[config.mk]
export PLATFORM = asap7
export DESIGN_NAME = wb_port_arb
export DESIGN_NICKNAME = d
export VERILOG_FILES = /design/src/rtl/wb_port_arb.sv
export SDC_FILE = /design/constraint.sdc
export NUM_CORES = 1
export LEC_CHECK = 0
export BUFFER_PORTS_ARGS = -buffer_cell BUFx2_ASAP7_75t_R
export CORE_UTILIZATION = 62
export CORNER = TC
export DETAILED_ROUTE_END_ITERATION = 6
export HOLD_SLACK_MARGIN = 8.0
export PLACE_DENSITY = 0.95
export SLEW_MARGIN = 20
export SYNTH_ARGS = -nofsm -noshare
export SYNTH_HDL_FRONTEND = slang
export SYNTH_SLANG_ARGS = --single-unit
[constraint.sdc]
# times in ps, capacitances in fF
create_clock -name clk -period 490 [get_ports clk]
set_input_delay 98 -clock clk [delete_from_list [all_inputs] [get_ports clk]]
set_output_delay 98 -clock clk [all_outputs]
set_load 10 [all_outputs]
[src/rtl/wb_port_arb.sv]
// Register-file write-port arbiter. Pipeline writebacks always own the port;
// multi-cycle (mul/div) results wait in a 2-entry in-order FIFO and drain on
// idle cycles. A starvation counter asks the pipeline for a bubble when the
// FIFO head has been blocked too long, and a pipeline write to a buffered
// register kills the stale buffered copy.
//
// Handshake: a multi-cycle result transfers on a rising edge where
// mc_valid && mc_ready; mc_ready depends only on reset and the FIFO occupancy
// at the start of the cycle, never on mc_valid or a same-cycle drain.
module wb_port_arb #(
  parameter int STARVE_LIMIT = 4
) (
  input  logic        clk,
  input  logic        rst,
  input  logic        pipe_we,
  input  logic [4:0]  pipe_waddr,
  input  logic [31:0] pipe_wdata,
  input  logic        mc_valid,
  output logic        mc_ready,
  input  logic [4:0]  mc_waddr,
  input  logic [31:0] mc_wdata,
  output logic        rf_we,
  output logic [4:0]  rf_waddr,
  output logic [31:0] rf_wdata,
  output logic        stall_o
);

  localparam logic [3:0] LIMIT = 4'(STARVE_LIMIT);

  // FIFO storage, kept compacted: slot 0 is the head, v1 implies v0.
  logic        v0, v1;
  logic [4:0]  a0, a1;
  logic [31:0] d0, d1;
  logic [3:0]  sc;

  logic        pipe_act, accept, keep, drain, kill0, s0, s1;
  logic        v0_n, v1_n;
  logic [4:0]  a0_n, a1_n;
  logic [31:0] d0_n, d1_n;
  logic [3:0]  sc_n;

  assign mc_ready = !rst && !(v0 && v1);

  // Per-cycle decisions: accept/discard, drain, kills, FIFO compaction, starvation.
  always_comb begin
    pipe_act = pipe_we && (pipe_waddr != 5'd0);
    accept   = mc_valid && mc_ready;
    keep     = accept && (mc_waddr != 5'd0) && !(pipe_act && (pipe_waddr == mc_waddr));
    drain    = !pipe_act && v0;
    kill0    = pipe_act && v0 && (a0 == pipe_waddr);
    // Survivors: the head survives only while blocked (not drained, not killed).
    s0       = v0 && pipe_act && !kill0;
    s1       = v1 && !(pipe_act && (a1 == pipe_waddr));

    v0_n = 1'b0; a0_n = a0; d0_n = d0;
    v1_n = 1'b0; a1_n = a1; d1_n = d1;
    if (s0) begin
      v0_n = 1'b1; a0_n = a0; d0_n = d0;
      if (s1) begin
        v1_n = 1'b1; a1_n = a1; d1_n = d1;
      end else if (keep) begin
        v1_n = 1'b1; a1_n = mc_waddr; d1_n = mc_wdata;
      end
    end else if (s1) begin
      v0_n = 1'b1; a0_n = a1; d0_n = d1;
      if (keep) begin
        v1_n = 1'b1; a1_n = mc_waddr; d1_n = mc_wdata;
      end
    end else if (keep) begin
      v0_n = 1'b1; a0_n = mc_waddr; d0_n = mc_wdata;
    end

    // Counts consecutive cycles in which a valid head was present but lost the port.
    if (s0) sc_n = (sc >= LIMIT) ? LIMIT : sc + 4'd1;
    else    sc_n = 4'd0;
  end

  // State and registered port outputs.
  always_ff @(posedge clk) begin
    if (rst) begin
      v0       <= 1'b0;
      v1       <= 1'b0;
      a0       <= '0;
      a1       <= '0;
      d0       <= '0;
      d1       <= '0;
      sc       <= '0;
      rf_we    <= 1'b0;
      rf_waddr <= '0;
      rf_wdata <= '0;
      stall_o  <= 1'b0;
    end else begin
      v0      <= v0_n;
      v1      <= v1_n;
      a0      <= a0_n;
      a1      <= a1_n;
      d0      <= d0_n;
      d1      <= d1_n;
      sc      <= sc_n;
      stall_o <= (sc_n >= LIMIT);
      if (pipe_act) begin
        rf_we    <= 1'b1;
        rf_waddr <= pipe_waddr;
        rf_wdata <= pipe_wdata;
      end else if (drain) begin
        rf_we    <= 1'b1;
        rf_waddr <= a0;
        rf_wdata <= d0;
      end else begin
        rf_we    <= 1'b0;
      end
    end
  end

endmodule

Yosys cells after proc, flatten, opt, wreduce, memory -nomap -nowiden

Cells that the tools add are included.

Add/sub/neg operators: 1
$lt $le $gt $ge: 2
Equality and inequality tests: 4
Multiplexer cells: 25
Bitwise operators: 1
Reductions and logical operators: 26

Operators by type and width:

| cell                                                                                | count |
|---|---|
| 32-bit two-way mux                                                                  | 8 |
| 5-bit two-way mux                                                                   | 8 |
| 5-bit == test                                                                       | 3 |
| 1-bit logical AND                                                                   | 13 |
| 5-bit nonzero test                                                                  | 2 |
| 4-bit by 3-bit greater-or-equal comparator with 1-bit output, second input constant | 2 |
| 4-bit two-way mux                                                                   | 2 |
| 1-bit two-way mux                                                                   | 7 |
| 1-bit logical NOT                                                                   | 6 |
| 2-bit nonzero test                                                                  | 3 |
| 4-bit by 1-bit adder with 4-bit output, second input constant                       | 1 |
| 2-bit AND reduction                                                                 | 2 |
| 2-bit != test, second input constant                                                | 1 |
| 1-bit NOT                                                                           | 1 |

Register bits: 119
Bits of input ports: 78
Output and inout bits: 40
Word-level logic and storage cells: 70

Longest topological paths before layout

Word-level depth: 9
Depth in mapped cells: 8
Gate-level depth less buffers: 5

Worst setup path before layout

No wires, ideal clock.

Kind: input to register
From: input pipe_waddr[0]
To: register a0[4]
Library setup time: 20.4 ps
Arrival: 315.7 ps
Required time: 469.6 ps
Slack: 153.9 ps
Stages on the path: 7
Path buffers: 2
Cell sequence: OR5x1 -> NAND2x2 -> OA211x2 -> OA211x2 -> BUFx6f -> BUFx4f -> AO221x1

Word-level cells in the longest chain between the ends: 8
Elaborated cells between the ends (all ways): 19
Classes of those cells: 3 x eq/ne; 1 x mux; 1 x bitwise; 14 x reduce/logical

Ends and longest elaborated chain:

| what                          | line   | text |
|---|---|---|
| start: declaration            | 16     | `input logic [4:0] pipe_waddr,` |
| 5-bit nonzero test            | 46     | `pipe_act = pipe_we && (pipe_waddr != 5'd0);` |
| 1-bit logical AND             | 46     |  |
| 1-bit logical AND             | 50, 52 |  |
| 1-bit logical AND             | 50     | `kill0 = pipe_act && v0 && (a0 == pipe_waddr);` |
| 1-bit logical NOT             | 52     | `s0 = v0 && pipe_act && !kill0;` |
| 1-bit logical AND             | 52     |  |
| 1-bit NOT (no line)           | --     |  |
| 2-bit AND reduction (no line) | --     |  |
| end signal: assignment        | 95     | `a0 <= a0_n;` |
| end: declaration              | 32     | `logic [4:0] a0, a1;` |

Parallel ways exist; a longest one is shown, timed or not.
A chain may end at the register's enable or synchronous reset.

Final worst setup path

From: register a0[3]
To: register d0[13]

Word-level cells in the longest chain between the ends: 6

Ends and longest elaborated chain:

| what                          | line | text |
|---|---|---|
| 5-bit == test                 | 50   |  |
| 1-bit logical AND             | 50   |  |
| 1-bit logical NOT             | 52   |  |
| 1-bit logical AND             | 52   |  |
| 1-bit NOT (no line)           | --   |  |
| 2-bit AND reduction (no line) | --   |  |
| end signal: assignment        | 97   | `d0 <= d0_n;` |
| end: declaration              | 33   | `logic [31:0] d0, d1;` |

Every way passes these cells.

==> results_dict.tcl <==
set metrics [dict create \
    initial_utilization_pct 62.90 \
    grtUsageTotal_pct 12.07 \
    diodes 0 \
    syn_inst 760 \
    fin_cells 939 \
    finalSetupViolCount 0 \
    wirelength_um 2050 \
    required_ps 557 \
    clock-sinks 117 \
    crit_path_end "d0[13]" \
    rsz0062_at_grt "false" \
    hold_slack_ps 54.03 \
    dp.cells 909 \
    worstSetupPathType "register to register" \
    min_period_over_period_pct 78.81 \
    r2r_cells 6 \
    setup_tns_ps 0 \
    io_buffers 117 \
    critPathMaxStageDelay_ps 77 \
    total_leakage_power_uw 0.09789 \
    min_path_type "primary input to register" \
    path_max_fanout 37 \
    finalHoldViolCount 0 \
    yosys_warnings 1 \
    status "completed" \
    clk_pin_slew_worst_paths_ps 13 \
    finalCriticalPeriod_ps 386.2 \
    dieArea_um2 203.5 \
    ys_ff_latch 117 \
    core_area_um2 148.3 \
    syn-num-nets 838 \
    area_delta_synth_final_pct 12.82 \
    grt_pass1_vias 6619 \
    die_y_um 14.27 \
    tightest_slew_ps 204.0 \
    rrSetupSlack_ps 104 \
    via_per_inst 7.919 \
    std_cell_rows 45 \
    maxCapViolCount 0 \
    htreeDepth 4 \
    peakVddDrop_mv 2.564 \
    max_freq_mhz 2590 \
    holdBufCountCts 0 \
    cts_tree "built" \
    r2r_end "d0[13]" \
    fin_worst_skew_ps 4.611 \
    ant_nets 0 \
    reg2reg_from "a0[3]" \
    max_slew_margin_pct 36.25 \
    cts_buffer_depth 2 \
    die_width_um 14.27 \
    wire_per_inst_um 2.183 \
    synth_cell_types 25 \
    end_kind "register" \
    setup.worst_path.start_class "register" \
    hold_depth 3 \
    drc 0 \
    seq_area_frac_synth_pct 36.58 \
    cp-startpoint "a0[3]" \
    post-cts-setup-buffers 0 \
    cts_inserted_buffers 17 \
    grt_pass1_wl_um 3218 \
    gr-total-overflow 0 \
    drive_above_1_share_pct 39.46 \
    drt_iter0_markers 297 \
    final_nets 916 \
    powerDensity_nw_per_um2 7194 \
    syn_area_per_cell_um2 0.1227 \
    dp_hpwl_um 1378 \
    cpMaxStageDelayCell "OA211x2" \
    cts-resized-gates 0 \
    drv_slew 0 \
    crit_chain "XNOR2x2, OR5x1, BUFx3, NAND2x1, OA211x2, AO221x1" \
    io_pins 118 \
    most-common-layout-cells "BUFx2 (121), DFFHQNx1 (117), OA211x2 (113)" \
    grt_max_degree 77 \
    crit_arrival_ps 453 \
    ctsRootBufferMaster "BUFx4" \
    num_vias 7436 \
    worstSkewPairLatency_ps 82 \
    firstDrtPassIters 4 \
    layout_commonest_cell "BUFx2" \
    gp_congestion 0.5456 \
    netlist_area_um2 93.27 \
]
cells by family after synthesis:
group | count (synthesis) | synth area share [%]
buf+inv | 157 | 10.18
compound gates | 269 | 31.33
flops | 117 | 36.58
xor+xnor | 16 | 2.814
simple gates | 201 | 19.10
worst max-delay path, delay by kind of cell, from the launching register on:
| kind | cells | cell delay (ps) |
|---|---|---|
| compound gates | 2 | 132 |
| simple gates | 2 | 83 |
| flops | 1 | 66 |
| buf+inv | 1 | 42 |
| xor+xnor | 1 | 42 |
sequential cells by signal (all words and copies together), names as in the netlist:
register / flops
a0: 5
a1: 5
d0: 32
d1: 32
rf_waddr: 5
rf_wdata: 32
rf_we: 1
sc: 2
stall_o: 1
v0: 1
v1: 1
where the power goes:
part | internal, uW | switching (uW) | leakage, uW
Combinational | 54.8 | 77.4 | 0.0648
Clock | 198 | 111 | 0.00709
Sequential | 306 | 10.5 | 0.0261
Total | 558 | 199 | 0.0979
Yosys cell counts:
| cell | instances | share of area (%) |
|---|---|---|
| INVx2 | 1 | 0.063 |
| BUFx4f | 3 | 0.38 |
| AOI22x1 | 1 | 0.16 |
| OA21x2 | 4 | 0.44 |
| BUFx3 | 11 | 1.0 |
| AND2x2 | 37 | 3.5 |
| NAND2x2 | 1 | 0.16 |
| AND4x1 | 2 | 0.22 |
| OA211x2 | 113 | 14 |
| OAI21x1 | 3 | 0.38 |
| XNOR2x2 | 6 | 1.0 |
| DFFHQNx1 | 117 | 37 |
| NOR2x1 | 76 | 7.1 |
| OR3x1 | 1 | 0.094 |
| OR5x1 | 5 | 0.63 |
| BUFx6f | 1 | 0.16 |
| XOR2x2 | 6 | 1.0 |
| NAND2x1 | 39 | 3.7 |
| INVx1 | 79 | 3.7 |
| AOI21x1 | 1 | 0.13 |
| BUFx2 | 62 | 4.8 |
| XNOR2x1 | 4 | 0.75 |
| AO21x1 | 110 | 10 |
| AND3x1 | 40 | 3.8 |
| AO221x1 | 37 | 5.8 |
stage by stage:
stage / worst slack (ps) / instance area [um^2] / utilization [%] / power (uW)
after global routing: 95.44 / 105.2 / 70.96 / 772.0
after global placement: 53.53 / 100.3 / 67.61 / 453.3
after detailed placement: 49.75 / 100.3 / 67.61 / 454.6
after floorplan: 153.9 / 93.27 / - / 428.7
final: 103.8 / 105.2 / 70.96 / 757.0
after CTS: 110.9 / 105.2 / 70.96 / 756.8
per-layer routing:
metal | vias to the layer above | wire [um] | GRT usage [%]
M4 | 100 | 284 | 3.709
M5 | 0 | 90 | 4.623
M2 | 3858 | 754 | 29.38
M6 | 0 | 0 | 0
M1 | 2798 | - | -
M7 | - | 0 | 0
M3 | 680 | 921 | 21.66
worst min path at each step:
stage	endpoint	startpoint
after global routing	rf_wdata[1]	pipe_wdata[1]
final	rf_wdata[28]	pipe_wdata[28]
after floorplan	sc[0]	sc[0]
after global placement	sc[0]	sc[0]
after detailed placement	sc[1]	stall_o
after CTS	rf_wdata[28]	pipe_wdata[28]
cell type report:
cell class                      count  area, um^2
Timing Repair Buffer              136       10.32
Tap cell                           90       2.624
Inverter                           80       3.528
Clock inverter                      1     0.07290
Clock buffer                       29       4.899
Sequential cell                   117       34.12
Fill cell                         731       43.05
Multi-Input combinational cell    486       49.66
Power figures use the tool's default switching activity.
